==> src/rtl/cpu_pkg.sv <==
// ----------------------------------------------------------------------------
// cpu_pkg
//   Constants shared by the CPU datapath slice: the datapath width and the
//   ALU operation codes carried on the 5-bit AND select of cpu_design_project.
// ----------------------------------------------------------------------------
package cpu_pkg;

    localparam int WIDTH = 32;

    localparam logic [4:0] ALU_ADD = 5'd0;  // A + B
    localparam logic [4:0] ALU_AND = 5'd1;  // A & B
    localparam logic [4:0] ALU_OR  = 5'd2;  // A | B
    localparam logic [4:0] ALU_SUB = 5'd3;  // A - B
    localparam logic [4:0] ALU_XOR = 5'd4;  // A ^ B
    localparam logic [4:0] ALU_NOT = 5'd5;  // ~B
    localparam logic [4:0] ALU_NEG = 5'd6;  // -B

endpackage

==> src/rtl/reg32.sv <==
// ----------------------------------------------------------------------------
// reg32
//   WIDTH-bit register with load enable; holds when en is low.
// Ports
//   Clock   in   1      rising-edge clock
//   Resetn  in   1      asynchronous active-low clear
//   en      in   1      load enable, sampled at the rising edge
//   d       in   WIDTH  next value
//   q       out  WIDTH  registered value
// ----------------------------------------------------------------------------
module reg32
    import cpu_pkg::*;
(
    input  logic             Clock,
    input  logic             Resetn,
    input  logic             en,
    input  logic [WIDTH-1:0] d,
    output logic [WIDTH-1:0] q
);

    // NOTE: sequential state uses non-blocking assignment so every register
    // in the datapath samples the pre-edge bus value, independent of the
    // order in which the simulator evaluates the instances.
    always_ff @(posedge Clock or negedge Resetn) begin
        if (!Resetn) begin
            q <= '0;
        end else if (en) begin
            q <= d;
        end
    end

endmodule

==> src/rtl/cpu_design_project.sv <==
// ----------------------------------------------------------------------------
// cpu_design_project
//   Single-bus 32-bit CPU datapath slice. One shared bus is driven by the
//   selected source register; PC, IR, MAR, MDR, Y, ZLow and R1-R3 load from
//   it (MDR optionally from memory data, ZLow from the ALU). The ALU takes
//   A from Y and B from the bus. All strobes come from outside; there is no
//   internal sequencing.
// Ports
//   Clock, Resetn                          clock / async active-low reset
//   PCout, Zlowout, MDRout, R1out..R3out   bus source selects (priority in
//                                          that order)
//   MARin, ZLowIn, PCin, MDRin, IRin, Yin  register load enables
//   R1in, R2in, R3in                       GPR load enables
//   IncPC                                  ALU result forced to bus + 1 and
//                                          ZLow load forced
//   Read                                   MDR source: 1 = Mdatain, 0 = bus
//   AND[4:0]                               ALU operation (cpu_pkg ALU_*)
//   Mdatain[31:0]                          memory read data
//   BusMuxOut_output[31:0]                 current bus value
// ----------------------------------------------------------------------------
module cpu_design_project
    import cpu_pkg::*;
(
    input  logic             Clock,
    input  logic             Resetn,
    input  logic             PCout,
    input  logic             Zlowout,
    input  logic             MDRout,
    input  logic             R1out,
    input  logic             R2out,
    input  logic             R3out,
    input  logic             MARin,
    input  logic             ZLowIn,
    input  logic             PCin,
    input  logic             MDRin,
    input  logic             IRin,
    input  logic             Yin,
    input  logic             R1in,
    input  logic             R2in,
    input  logic             R3in,
    input  logic             IncPC,
    input  logic             Read,
    input  logic [4:0]       AND,
    input  logic [WIDTH-1:0] Mdatain,
    output logic [WIDTH-1:0] BusMuxOut_output
);

    logic [WIDTH-1:0] bus;
    logic [WIDTH-1:0] pc, ir, mar, mdr, y, zlow, r1, r2, r3;
    logic [WIDTH-1:0] mdr_d;
    logic [WIDTH-1:0] alu_result;

    // ---------------------------------------------------------------------
    // Bus multiplexer: fixed priority, zero when nothing drives.
    // ---------------------------------------------------------------------
    // NOTE: every always_comb output gets a default first so no path leaves
    // it unassigned, which is what would otherwise infer a latch.
    always_comb begin
        bus = '0;
        if (PCout)        bus = pc;
        else if (Zlowout) bus = zlow;
        else if (MDRout)  bus = mdr;
        else if (R1out)   bus = r1;
        else if (R2out)   bus = r2;
        else if (R3out)   bus = r3;
    end

    assign BusMuxOut_output = bus;

    // MDR takes memory data during a read, otherwise the bus.
    assign mdr_d = Read ? Mdatain : bus;

    // ---------------------------------------------------------------------
    // ALU: A = Y, B = bus. IncPC overrides the operation select.
    // ---------------------------------------------------------------------
    always_comb begin
        alu_result = '0;
        if (IncPC) begin
            alu_result = bus + WIDTH'(1);
        end else begin
            case (AND)
                ALU_ADD: alu_result = y + bus;
                ALU_AND: alu_result = y & bus;
                ALU_OR:  alu_result = y | bus;
                ALU_SUB: alu_result = y - bus;
                ALU_XOR: alu_result = y ^ bus;
                ALU_NOT: alu_result = ~bus;
                ALU_NEG: alu_result = -bus;
                default: alu_result = '0;
            endcase
        end
    end

    // ---------------------------------------------------------------------
    // Registers. A register that both drives and loads the bus in one cycle
    // simply captures a value derived from its old contents.
    // ---------------------------------------------------------------------
    reg32 u_pc   (.Clock(Clock), .Resetn(Resetn), .en(PCin),           .d(bus),        .q(pc));
    reg32 u_ir   (.Clock(Clock), .Resetn(Resetn), .en(IRin),           .d(bus),        .q(ir));
    reg32 u_mar  (.Clock(Clock), .Resetn(Resetn), .en(MARin),          .d(bus),        .q(mar));
    reg32 u_mdr  (.Clock(Clock), .Resetn(Resetn), .en(MDRin),          .d(mdr_d),      .q(mdr));
    reg32 u_y    (.Clock(Clock), .Resetn(Resetn), .en(Yin),            .d(bus),        .q(y));
    reg32 u_zlow (.Clock(Clock), .Resetn(Resetn), .en(ZLowIn | IncPC), .d(alu_result), .q(zlow));
    reg32 u_r1   (.Clock(Clock), .Resetn(Resetn), .en(R1in),           .d(bus),        .q(r1));
    reg32 u_r2   (.Clock(Clock), .Resetn(Resetn), .en(R2in),           .d(bus),        .q(r2));
    reg32 u_r3   (.Clock(Clock), .Resetn(Resetn), .en(R3in),           .d(bus),        .q(r3));

    // MAR and IR feed the memory interface and decoder of the later control
    // phase; in this slice nothing consumes them yet.
    logic unused_ok;
    assign unused_ok = ^{mar, ir};

endmodule

==> config.mk <==
export PLATFORM = asap7
export DESIGN_NAME = cpu_design_project
export DESIGN_NICKNAME = d
export VERILOG_FILES = /design/src/rtl/cpu_pkg.sv /design/src/rtl/reg32.sv /design/src/rtl/cpu_design_project.sv
export SDC_FILE = /design/constraint.sdc
export NUM_CORES = 1
export LEC_CHECK = 0
export BUFFER_PORTS_ARGS = -buffer_cell BUFx2_ASAP7_75t_R
export CAP_MARGIN = 20
export CORE_MARGIN = 1
export CORE_UTILIZATION = 63
export CORNER = TC
export DETAILED_ROUTE_END_ITERATION = 7
export HOLD_SLACK_MARGIN = 2.0
export PLACE_DENSITY = 0.83
export SETUP_SLACK_MARGIN = 50.0
export SLEW_MARGIN = 20
export SYNTH_ARGS = -nofsm -noshare
export SYNTH_HDL_FRONTEND = slang
export SYNTH_SLANG_ARGS = --single-unit
==> constraint.sdc <==
# times in ps, capacitances in fF
create_clock -name Clock -period 800 [get_ports Clock]
set_clock_uncertainty 15 [all_clocks]
set_input_delay 160 -clock Clock [delete_from_list [all_inputs] [get_ports Clock]]
set_output_delay 160 -clock Clock [all_outputs]
set_load 0.5 [all_outputs]
* Yosys cells after proc, flatten, opt, wreduce, memory -nomap -nowiden
Index checks and enable logic that the tools add are counted.
Storage, ports and cells: register bits 224, bits of input ports 56, output and inout bits 32
Operators by class: $add $sub $neg 4, equal/unequal tests 6, mux-type cells 9, bitwise gates (word level) 5, reduce and logical (&&, ||, !) cells 1
Operators by type and width (count):
- two-way mux 32 bit | 8
- one-hot mux 32 bit (7 select lines) | 1
- adder 32 x 1 -> 32 bit (second input constant) | 1
- adder 32 bit | 1
- AND 32 bit | 1
- negator 32 bit | 1
- NOT 32 bit | 1
- bitwise OR 32 bit | 1
- subtractor 32 bit | 1
- XOR 32 bit | 1
- equality test 5 x 3 -> 1 bit (second input constant) | 3
- equality test 5 x 2 -> 1 bit (second input constant) | 2
- equality test 5 x 1 -> 1 bit (second input constant) | 1
- zero test 5 bit | 1
- bitwise OR 1 bit | 1

* Depth between registers and ports, before layout
Gate-level depths: netlist of the first run.
word-level depth 9, depth in mapped cells 18

* Hierarchy
From an unflattened synthesis of the first run, not the netlist that was laid out.
Unflattened totals: cells, all modules 2638, area total of the unflattened synthesis 324.536 µm²
By module, submodules not included:
- cpu_design_project | times used 1, cells an instance 1686, area each 178.284 µm², sequential area each 0.000 µm²
- reg32 | times used 7, cells an instance 136, area each 20.893 µm², sequential area each 12.131 µm²

* Worst setup path before layout of the first run
OpenSTA, ideal clock, no wires.
path kind input -> register, start input port Zlowout, end register u_zlow.q[23], setup time 8.5 ps, arrival time 622.0 ps, data required time 776.5 ps, path slack 154.5 ps, stages on the path 16, buffers on the path 2, cells stage by stage BUFx6f > OR2x2 > BUFx6f > AO221x1 > AO21x1 > AND2x4 > INVx4 > XNOR2x2 > OR4x1 > OA211x2 > OR4x1 > AND3x1 > OAI21x1 > XNOR2x2 > AO221x1 > OA211x2
On the way: word-level cells in the longest chain between the ends 5
Ends and longest elaborated chain:
- from (decl) | line cpu_design_project.sv:27 | input logic Zlowout,
- two-way mux 32 bit * | line cpu_design_project.sv:61 | else if (Zlowout) bus = zlow;
- two-way mux 32 bit * | line cpu_design_project.sv:60 | if (PCout) bus = pc;
- via BusMuxOut_output[5] | line cpu_design_project.sv:45 | output logic [WIDTH-1:0] BusMuxOut_output
- negator 32 bit, or another cell as far along | line cpu_design_project.sv:88 | ALU_NEG: alu_result = -bus;
- one-hot mux 32 bit (7 select lines) | line cpu_design_project.sv:81 | case (AND)
- two-way mux 32 bit * | line cpu_design_project.sv:78 | if (IncPC) begin
- to (signal assigned) | line reg32.sv:26 | q <= '0;
- to (signal assigned) | line reg32.sv:28 | q <= d;
- to (decl) | line reg32.sv:18 | output logic [WIDTH-1:0] q
Mark *: on every way through the listed nets, which the timed path passes. The rest lies on a longest branch. A chain may end at the register's enable or synchronous reset.

* Worst setup path in the final report of the first run
start input port R2out, end output port BusMuxOut_output[30]
On the way: word-level cells in the longest chain between the ends 5
Ends and longest elaborated chain:
- from (decl) | line cpu_design_project.sv:30 | input logic R2out,
- two-way mux 32 bit | line cpu_design_project.sv:64 | else if (R2out) bus = r2;
- two-way mux 32 bit | line cpu_design_project.sv:63 | else if (R1out) bus = r1;
- two-way mux 32 bit | line cpu_design_project.sv:62 | else if (MDRout) bus = mdr;
- two-way mux 32 bit | line cpu_design_project.sv:61
- two-way mux 32 bit | line cpu_design_project.sv:60
- to (decl) | line cpu_design_project.sv:45
Every way passes these cells.

==> out/results.tsv, run 1 <==
stage	metric	value	unit
status	status	finished, final reports clean	
placed_design	pre_cts_slack	32.1	ps
yosys	yosys_warnings	1	
global_routing	grt_pass1_vias	21044	
yosys	yosysUniqueCellTypes	52	
yosys	syn-cell-area	297	um2
timing	rsz0062_at_grt	no	
clocking	h-tree-depth	1	
critical_path	cp-end-kind	primary output	
placed_design	place_area	310	um2
timing	max_freq	1.39	GHz
critical_path	worstReg2RegStart	u_zlow.q[0]	
power	power_frac_seq	0.283	
clocking	post-cts-setup-buffer-count	0	
clocking	numCtsBuffers	15	
critical_path	cp_max_fo	26	
critical_path	rrSetupSlack	214	ps
routing	routed_wl	8450	um
final_layout	multi_input_area	192	um2
yosys	syn_area_per_cell	0.129	um2
timing	finalCriticalPeriod	718	ps
power	p_leak	0.218	uW
power	power_density	4500	nW/um2
clocking	cts_resized	0	
clocking	clkTransAtPathRegs	16	ps
yosys	yosysSeqAreaShare	0.286	
final_layout	regArea	84.9	um2
routing	drc	0	
routing	drt-vias-per-instance	9.25	
routing	dr.pass1.iters	4	
power	p_sw_frac	0.399	
floorplan	start_util	0.635	
critical_path	worstPathArrival	543	ps
final_layout	final_layout_size_suffix_gt1_frac	0.364	
final_layout	diodes	0	
floorplan	die_y	23.7	um
floorplan	core_area	468	um2
timing	setup_slack	82.3	ps
clocking	cts_root_buf	BUFx8	
timing	hold_ws	41.2	ps
power	p_comb_frac	0.527	
yosys	ys_ff_latch	224	
routing	drtIter0Drc	833	
power	p_clk_frac	0.190	
clocking	ctsHoldBuffers	0	
final_layout	syn2layout_area_growth	6.67	%
routing	postRouteAntennaNets	0	
critical_path	worstSetupPathType	primary input to primary output	
routing	num_vias	24844	
yosys	synth_cells	2306	
floorplan	die_area	562	um2
worst_hold_path	min_path_type	flop to flop	
power	p_int	856	uW
global_routing	gr-usage-all-layers	0.175	
placed_design	place.gp.congestion	0.675	
timing	setup_viol	0	
run	cap_violations	0	
timing	timing.setup.tns	0	ps
floorplan	rows	80	
critical_path	timing.rr.end	u_zlow.q[28]	
critical_path	r2r_cells	15	
critical_path	crit_start	R2out	
power	power.switching	569	uW
timing	hold_viol_final	0	
power	vdd_drop_max	0.00265	V
placed_design	port_buffers	85	
placed_design	post-dp-hpwl	6150	um
routing	wl_per_cell	3.14	um
critical_path	worstPathRequired	625	ps
final_layout	finalNetCount	2576	
critical_path	endpoint	BusMuxOut_output[30]	
clocking	cts_sinks	224	
clocking	insertion_delay	89	ps
final_layout	finalInstanceArea	317	um2
timing	timing.final.crit_share	0.897	
clocking	cts_tree	done	
clocking	clock_path_buffers	3	
yosys	synth-main-ff-cell	DFFASRHQNx1	
timing	slew_headroom	0.224	
floorplan	fp.dieW	23.7	um
power	power	1430	uW
global_routing	grt_pass1_wl	12400	um
global_routing	grt_max_degree	116	
floorplan	pin_count	88	
timing	tightest_slew	248	ps
critical_path	startpoint_type	primary input	
yosys	async_reset_ff_frac	1.00	
global_routing	gr-total-overflow	0	
timing	drv_slew	0	
final_layout	fill_cells	2419	
[worst min-delay path by stage]
stage          slack [ps]   startpoint           to  depth (start not counted)
6_report               41  u_zlow.q[3]  u_zlow.q[3]                          1
4_1_cts                41  u_zlow.q[3]  u_zlow.q[3]                          1
3_3_place_gp           41  u_zlow.q[3]  u_zlow.q[3]                          1
2_1_floorplan          39  u_zlow.q[3]  u_zlow.q[3]                          1
5_1_grt                42  u_zlow.q[3]  u_zlow.q[3]                          1
3_5_place_dp           41  u_zlow.q[3]  u_zlow.q[3]                          1
[flip-flops by register name (all words and copies together), names as in the netlist]
name and count:
u_r2.q 32, u_mdr.q 32, u_pc.q 32, u_r3.q 32, u_zlow.q 32, u_y.q 32, u_r1.q 32
[final cells by class]
type / count / area share
inverters: 132 / 0.0194
flip-flops and latches: 224 / 0.268
clock buffers: 20 / 0.0165
repair buffers: 147 / 0.0400
clock inverters: 5 / 0.00304
multi-input cells: 1775 / 0.607
well taps: 160 / 0.0147
tie cells: 224 / 0.0309
[power groups by stage]
stage,registers [uW],clock network (uW),logic (uW)
final,404,270,751
after global routing,407,279,770
after CTS,403,270,735
after detailed placement,409,0,732
after global placement,407,0,724
after floorplan,394,0,645
[routing by layer]
layer | vias up | routed length (um) | track usage
M2 | 13418 | 2540 | 0.434
M5 | 6 | 208 | 0.0272
M7 | - | 0 | 0
M6 | 0 | 4 | 0
M3 | 2780 | 3860 | 0.335
M1 | 8416 | - | -
M4 | 224 | 1830 | 0.0676
[synth_stat cells (all sizes together) (9+ instances only)]
master	number	area share
AND2	137	0.041
AND3	69	0.020
AND4	22	0.0077
AO21	264	0.078
AO211	9	0.0071
AO22	19	0.0084
AO221	76	0.037
AO32	21	0.0082
AOI21	54	0.021
AOI211	11	0.0065
AOI22	11	0.0054
AOI221	9	0.0062
BUF	174	0.046
DFFASRHQN	224	0.29
INV	132	0.021
MAJ	45	0.020
NAND2	197	0.058
NOR2	129	0.038
OA21	217	0.075
OA211	114	0.045
OA31	13	0.0096
OAI21	44	0.017
OR2	36	0.011
OR3	84	0.025
OR4	14	0.0048
XNOR2	130	0.071
XOR2	11	0.0059
[worst max-delay path: stages]
cell and delay [ps]:
BUFx2 32, INVx3 27, BUFx3 43, OA21x2 40, AO221x1 30, OA211x2 38
OA22x2 47, INVx1 65, BUFx2 36
[metrics by stage]
stage                     instances   util
after floorplan                2529      -
after global placement         2657  0.662
after detailed placement       2659  0.663
after CTS                      2684  0.676
after global routing           2687  0.677
final                          2687  0.677
[kinds of logic after synthesis]
group,share of synthesized area
flops,0.286
buf+inv,0.0662
xor+xnor,0.0766
fa+ha+maj,0.0206
compound gates,0.337
simple gates,0.214
other cells,0.000147
[cells in the final DEF (no fill, tap or decap), types with 12 or more instances in the layout]
cell type / n
TIEHIx1: 224
INVx2: 18
AO22x1: 19
BUFx3: 51
AND3x1: 68
MAJx2: 45
NOR2x1: 128
AO32x1: 21
OR4x1: 14
BUFx16f: 12
OA31x2: 13
OR2x2: 36
DFFASRHQNx1: 224
AO21x1: 261
NAND2x1: 197
AND4x1: 20
AND2x2: 134
INVx1: 111
BUFx2: 85
AOI21x1: 54
OAI21x1: 44
OR3x1: 84
OA21x2: 217
AO221x1: 75
XNOR2x2: 121
OA211x2: 114
Power figures use the tool's default switching activity.
==> run 2: changes to the inputs <==
--- a/config.mk
+++ b/config.mk
@@ -11,8 +11,10 @@
 export CORE_UTILIZATION = 63
 export CORNER = TC
 export DETAILED_ROUTE_END_ITERATION = 7
+export GPL_TIMING_DRIVEN = 0
 export HOLD_SLACK_MARGIN = 2.0
 export PLACE_DENSITY = 0.83
+export REMOVE_ABC_BUFFERS = 1
 export SETUP_SLACK_MARGIN = 50.0
 export SLEW_MARGIN = 20
 export SYNTH_ARGS = -nofsm -noshare
==> out/results.tsv, run 2 (synthesis results as in run 1) <==
stage	metric	value	unit
global_routing	gr-usage-all-layers	0.169	
final_layout	final_cells	2654	
final_layout	layout_commonest_cell	AO21x1	
timing	max_freq	1.34	GHz
timing	timing.final.crit_share	0.932	
power	p_leak	0.221	uW
placed_design	pre_cts_slack	-154	ps
routing	drtIter0Drc	690	
floorplan	die_area	562	um2
placed_design	place.gp.congestion	0.658	
routing	wl_per_cell	3.06	um
floorplan	start_util	0.635	
critical_path	cp_max_fo	69	
final_layout	utilization	0.677	
timing	rsz0062_at_grt	no	
routing	drc	0	
placed_design	port_buffers	85	
floorplan	rows	80	
global_routing	grt_busiest_layer	M2	
critical_path	cp-end-kind	flop	
floorplan	fp.dieW	23.7	um
floorplan	core_area	468	um2
global_routing	gr-usage-m3	0.360	
final_layout	diodes	0	
clocking	cts_sinks	224	
clocking	ctsHoldBuffers	0	
critical_path	startpoint_type	primary input	
routing	drt-vias-per-instance	9.27	
timing	tightest_slew	246	ps
clocking	numCtsBuffers	14	
clocking	cts_tree	done	
routing	dr.pass1.iters	4	
timing	slew_headroom	0.231	
final_layout	finalNetCount	2543	
global_routing	grt_pass1_vias	21213	
placed_design	placed_cells	2623	
routing	postRouteAntennaNets	0	
timing	hold_viol_final	0	
final_layout	final_layout_size_suffix_gt1_frac	0.359	
global_routing	use_m4	0.0281	
clocking	cts_root_buf	BUFx8	
timing	finalCriticalPeriod	746	ps
global_routing	grt_pass1_wl	12000	um
timing	timing.setup.tns	0	ps
power	power_density	4420	nW/um2
clocking	clkTransAtPathRegs	17	ps
timing	drv_slew	0	
global_routing	grt_max_degree	78	
timing	setup_slack	54.3	ps
critical_path	worstPathRequired	844	ps
clocking	insertion_delay	86	ps
worst_hold_path	min_path_type	flop to flop	
clocking	clock_path_buffers	3	
clocking	h-tree-depth	1	
floorplan	pin_count	88	
placed_design	post-dp-hpwl	5640	um
global_routing	use_m2	0.396	
power	vdd_drop_max	0.00326	V
floorplan	die_y	23.7	um
final_layout	mostFrequentLayoutCells	261 x AO21x1, 224 x DFFASRHQNx1, 224 x TIEHIx1	
routing	routed_wl	8120	um
final_layout	syn2layout_area_growth	6.56	%
status	status	finished, final reports clean	
critical_path	worstSetupPathType	primary input to flop	
global_routing	gr-total-overflow	0	
critical_path	worstPathArrival	790	ps
run	cap_violations	0	
timing	setup_viol	0	
routing	num_vias	24599	
## run 2: changes by cell type in the layout (fill, tap and decap cells not counted), sizes merged
cell	previous run	this run
INV	135	134
CKINVDC	2	1
BUF	167	136
## run 2: final timing paths
path                             start            to  slack, ps  cells past startpoint
max                              PCout  u_zlow.q[28]         54                     14
min                        u_mdr.q[15]   u_mdr.q[15]         41                      1
max reg2reg                u_mdr.q[12]  u_zlow.q[31]        207                     14
min reg2reg                u_mdr.q[15]   u_mdr.q[15]         41                      1
max in group asynchronous       Resetn     u_r2.q[9]        558                      3
min in group asynchronous       Resetn    u_r1.q[31]         52                      1
## run 2: routing by layer
metal	vias to the layer above	wire, um
M2	13586	2450
M4	210	1270
M7	-	0
M6	0	2
M5	2	291
M1	8348	-
M3	2453	4110
## run 2: stage by stage
stage,hold slack (ps),cell area (um2),power [uW]
final,41.4,317,1400
after floorplan,39.5,293,1000
after global routing,42.5,317,1430
after CTS,41.5,315,1380
after global placement,41.3,304,1120
after detailed placement,41.9,309,1130
## run 2: critical path: stages
cell and delay, ps:
BUFx4 66, CKINVDCx8 50, OA211x2 62, AO22x1 56
INVx2 50, XNOR2x2 56, OR4x1 45, NAND2x1 19
OA21x2 30, AND5x1 42, AO221x1 31, XOR2x2 26
AOI221x1 21, AOI221x1 25
## run 2: timing repair
| item | in CTS | in global routing |
|---|---|---|
| resized for setup | 15 | 8 |
| cloned | 0 | 0 |
| setup endpoints to repair | 40 | 13 |
| setup buffers | 0 | 3 |
| pin swaps | 0 | 1 |
## run 2: report_power, final
group,internal (uW),switching (uW)
logic,363,375
clock network,137,121
registers,350,52.3
## run 2: area by class of cell
class	count	area, um2
Clock buffer	21	5.25
Clock inverter	3	0.233
Fill cell	2376	151
Inverter	132	6.68
Multi-Input combinational cell	1775	192
Sequential cell	224	84.9
Tap cell	160	4.67
Tie cell	224	9.80
Timing Repair Buffer	115	12.6
==> run 3: changes to the inputs <==
--- a/config.mk
+++ b/config.mk
@@ -8,12 +8,13 @@
 export BUFFER_PORTS_ARGS = -buffer_cell BUFx2_ASAP7_75t_R
 export CAP_MARGIN = 20
 export CORE_MARGIN = 1
-export CORE_UTILIZATION = 63
+export CORE_UTILIZATION = 64
 export CORNER = TC
+export CTS_BUF_LIST = BUFx4_ASAP7_75t_R BUFx8_ASAP7_75t_R
 export DETAILED_ROUTE_END_ITERATION = 7
 export GPL_TIMING_DRIVEN = 0
 export HOLD_SLACK_MARGIN = 2.0
-export PLACE_DENSITY = 0.83
+export PLACE_DENSITY = 0.84
 export REMOVE_ABC_BUFFERS = 1
 export SETUP_SLACK_MARGIN = 50.0
 export SLEW_MARGIN = 20
==> out/results.tsv, run 3 (synthesis results as in run 1) <==
stage	metric	value	unit
run	cap_violations	0	
timing	timing.setup.tns	0	ps
final_layout	diodes	0	
placed_design	place.gp.congestion	0.650	
placed_design	post-dp-hpwl	5610	um
clocking	clock_path_buffers	3	
floorplan	core_area	458	um2
power	p_leak	0.220	uW
routing	drtIter0Drc	641	
routing	postRouteAntennaNets	0	
timing	rsz0062_at_grt	no	
clocking	cts_root_buf	BUFx8	
critical_path	cp_common_cell	AO21x1	
routing	routed_wl	8140	um
global_routing	gr-total-overflow	0	
power	power_frac_seq	0.281	
timing	hold_viol_final	0	
global_routing	grt_pass1_wl	12000	um
power	p_clk_frac	0.206	
critical_path	worstPathArrival	803	ps
clocking	h-tree-depth	1	
final_layout	final_layout_size_suffix_gt1_frac	0.365	
routing	dr.pass1.iters	5	
critical_path	cp-end-kind	flop	
clocking	cts_sinks	224	
routing	wl_per_cell	3.04	um
status	status	finished, final reports clean	
global_routing	grt_max_degree	79	
timing	finalCriticalPeriod	739	ps
final_layout	finalInstanceArea	317	um2
floorplan	die_y	23.5	um
timing	setup_viol	0	
clocking	insertion_delay	90	ps
placed_design	place_area	308	um2
power	vdd_drop_max	0.00223	V
routing	m2Wirelength	2410	um
global_routing	gr-usage-all-layers	0.169	
timing	slew_headroom	0.227	
final_layout	finalNetCount	2555	
timing	timing.final.crit_share	0.924	
critical_path	worstSetupPathType	primary input to flop	
power	power_density	4520	nW/um2
critical_path	cp_max_fo	69	
final_layout	layout_commonest_cell	AO21x1	
final_layout	syn2layout_area_growth	6.77	%
clocking	clkTransAtPathRegs	15	ps
routing	m4WireLength	1280	um
floorplan	die_area	554	um2
placed_design	port_buffers	85	
critical_path	slowest_delay	67	ps
critical_path	worstPathCellList	BUFx4, INVx4, OA211x2, AO22x1, INVx2, XNOR2x2, OR4x1, NAND2x1, OA211x2, AO21x1, AO21x1, AO21x1, XNOR2x2, AO221x2	
routing	drt-vias-per-instance	9.12	
clocking	cts_tree	done	
floorplan	fp.dieW	23.5	um
timing	max_freq	1.35	GHz
floorplan	rows	79	
floorplan	pin_count	88	
power	power	1430	uW
critical_path	startpoint_type	primary input	
critical_path	critPathSlowestCell	INVx4	
critical_path	cp_num_buf_inv	3	
critical_path	cp_top_family	compound AO/OA/AOI/OAI gates	
power	p_comb_frac	0.513	
critical_path	worstPathRequired	864	ps
floorplan	start_util	0.648	
timing	drv_slew	0	
global_routing	grt_pass1_vias	21303	
power	power.switching	552	uW
routing	num_vias	24367	
clocking	numCtsBuffers	29	
power	p_sw_frac	0.385	
routing	drc	0	
worst_hold_path	min_path_type	flop to flop	
final_layout	mostFrequentLayoutCells	261 x AO21x1, 224 x DFFASRHQNx1, 224 x TIEHIx1	
timing	tightest_slew	247	ps
power	p_int	882	uW
clocking	ctsHoldBuffers	0	
routing	route.m3.wl	4130	um
-- run 3: cell types whose count changed in the layout (fill, tap and decap cells not counted), sizes merged --
| cell | previous run | this run |
|---|---|---|
| INV | 134 | 136 |
| CKINVDC | 1 | 0 |
| BUF | 136 | 156 |
-- run 3: path summary, 6_finish.rpt --
path | from | to | slack [ps] | cells after the start
setup reg to reg | u_mdr.q[12] | u_zlow.q[31] | 205 | 14
setup / recovery | PCout | u_zlow.q[30] | 61 | 14
hold / removal | u_zlow.q[8] | u_zlow.q[8] | 42 | 1
min in group asynchronous | Resetn | u_mdr.q[31] | 54 | 1
hold reg to reg | u_zlow.q[8] | u_zlow.q[8] | 42 | 1
max in group asynchronous | Resetn | u_y.q[7] | 557 | 3
-- run 3: layout make-up --
class                      count  area (um2)
fill                        2333         141
sequential                   224        84.9
inverter                     132        6.40
multi-input combinational   1775         192
clock buffer                  44        7.04
tap                          158        4.61
timing repair buffer         112        11.6
tie                          224        9.80
clock inverter                 4       0.379
-- run 3: through the flow --
stage / hold WS (ps) / worst slack, ps / std cells / util
final: 41.5 / 60.8 / 2673 / 0.692
after floorplan: 39.5 / 28.0 / 2355 / -
after global routing: 42.8 / 53.7 / 2673 / 0.692
after CTS: 41.6 / 59.7 / 2666 / 0.689
after global placement: 41.7 / -254 / 2598 / 0.663
after detailed placement: 41.6 / -149 / 2618 / 0.673
-- run 3: power by group through the flow --
stage | combinational [uW] | clock (uW) | sequential, uW
after floorplan | 605 | 0 | 399
after detailed placement | 720 | 0 | 407
final | 736 | 295 | 403
after global placement | 706 | 0 | 408
after CTS | 722 | 295 | 402
after global routing | 755 | 308 | 405
-- run 3: routing by layer --
layer  share of wire  global-route usage  up-vias
M5             0.037              0.0417        4
M3              0.51               0.363     2386
M1                 -                   -     8381
M2              0.30               0.385    13335
M4              0.16              0.0347      261
M6           0.00025                   0        0
M7                 0                   0        -
-- run 3: timing repair --
action	in CTS	in global routing
endpoints found under the setup margin	39	12
gates resized for setup	13	3
pin swaps	0	1
setup buffers	0	3
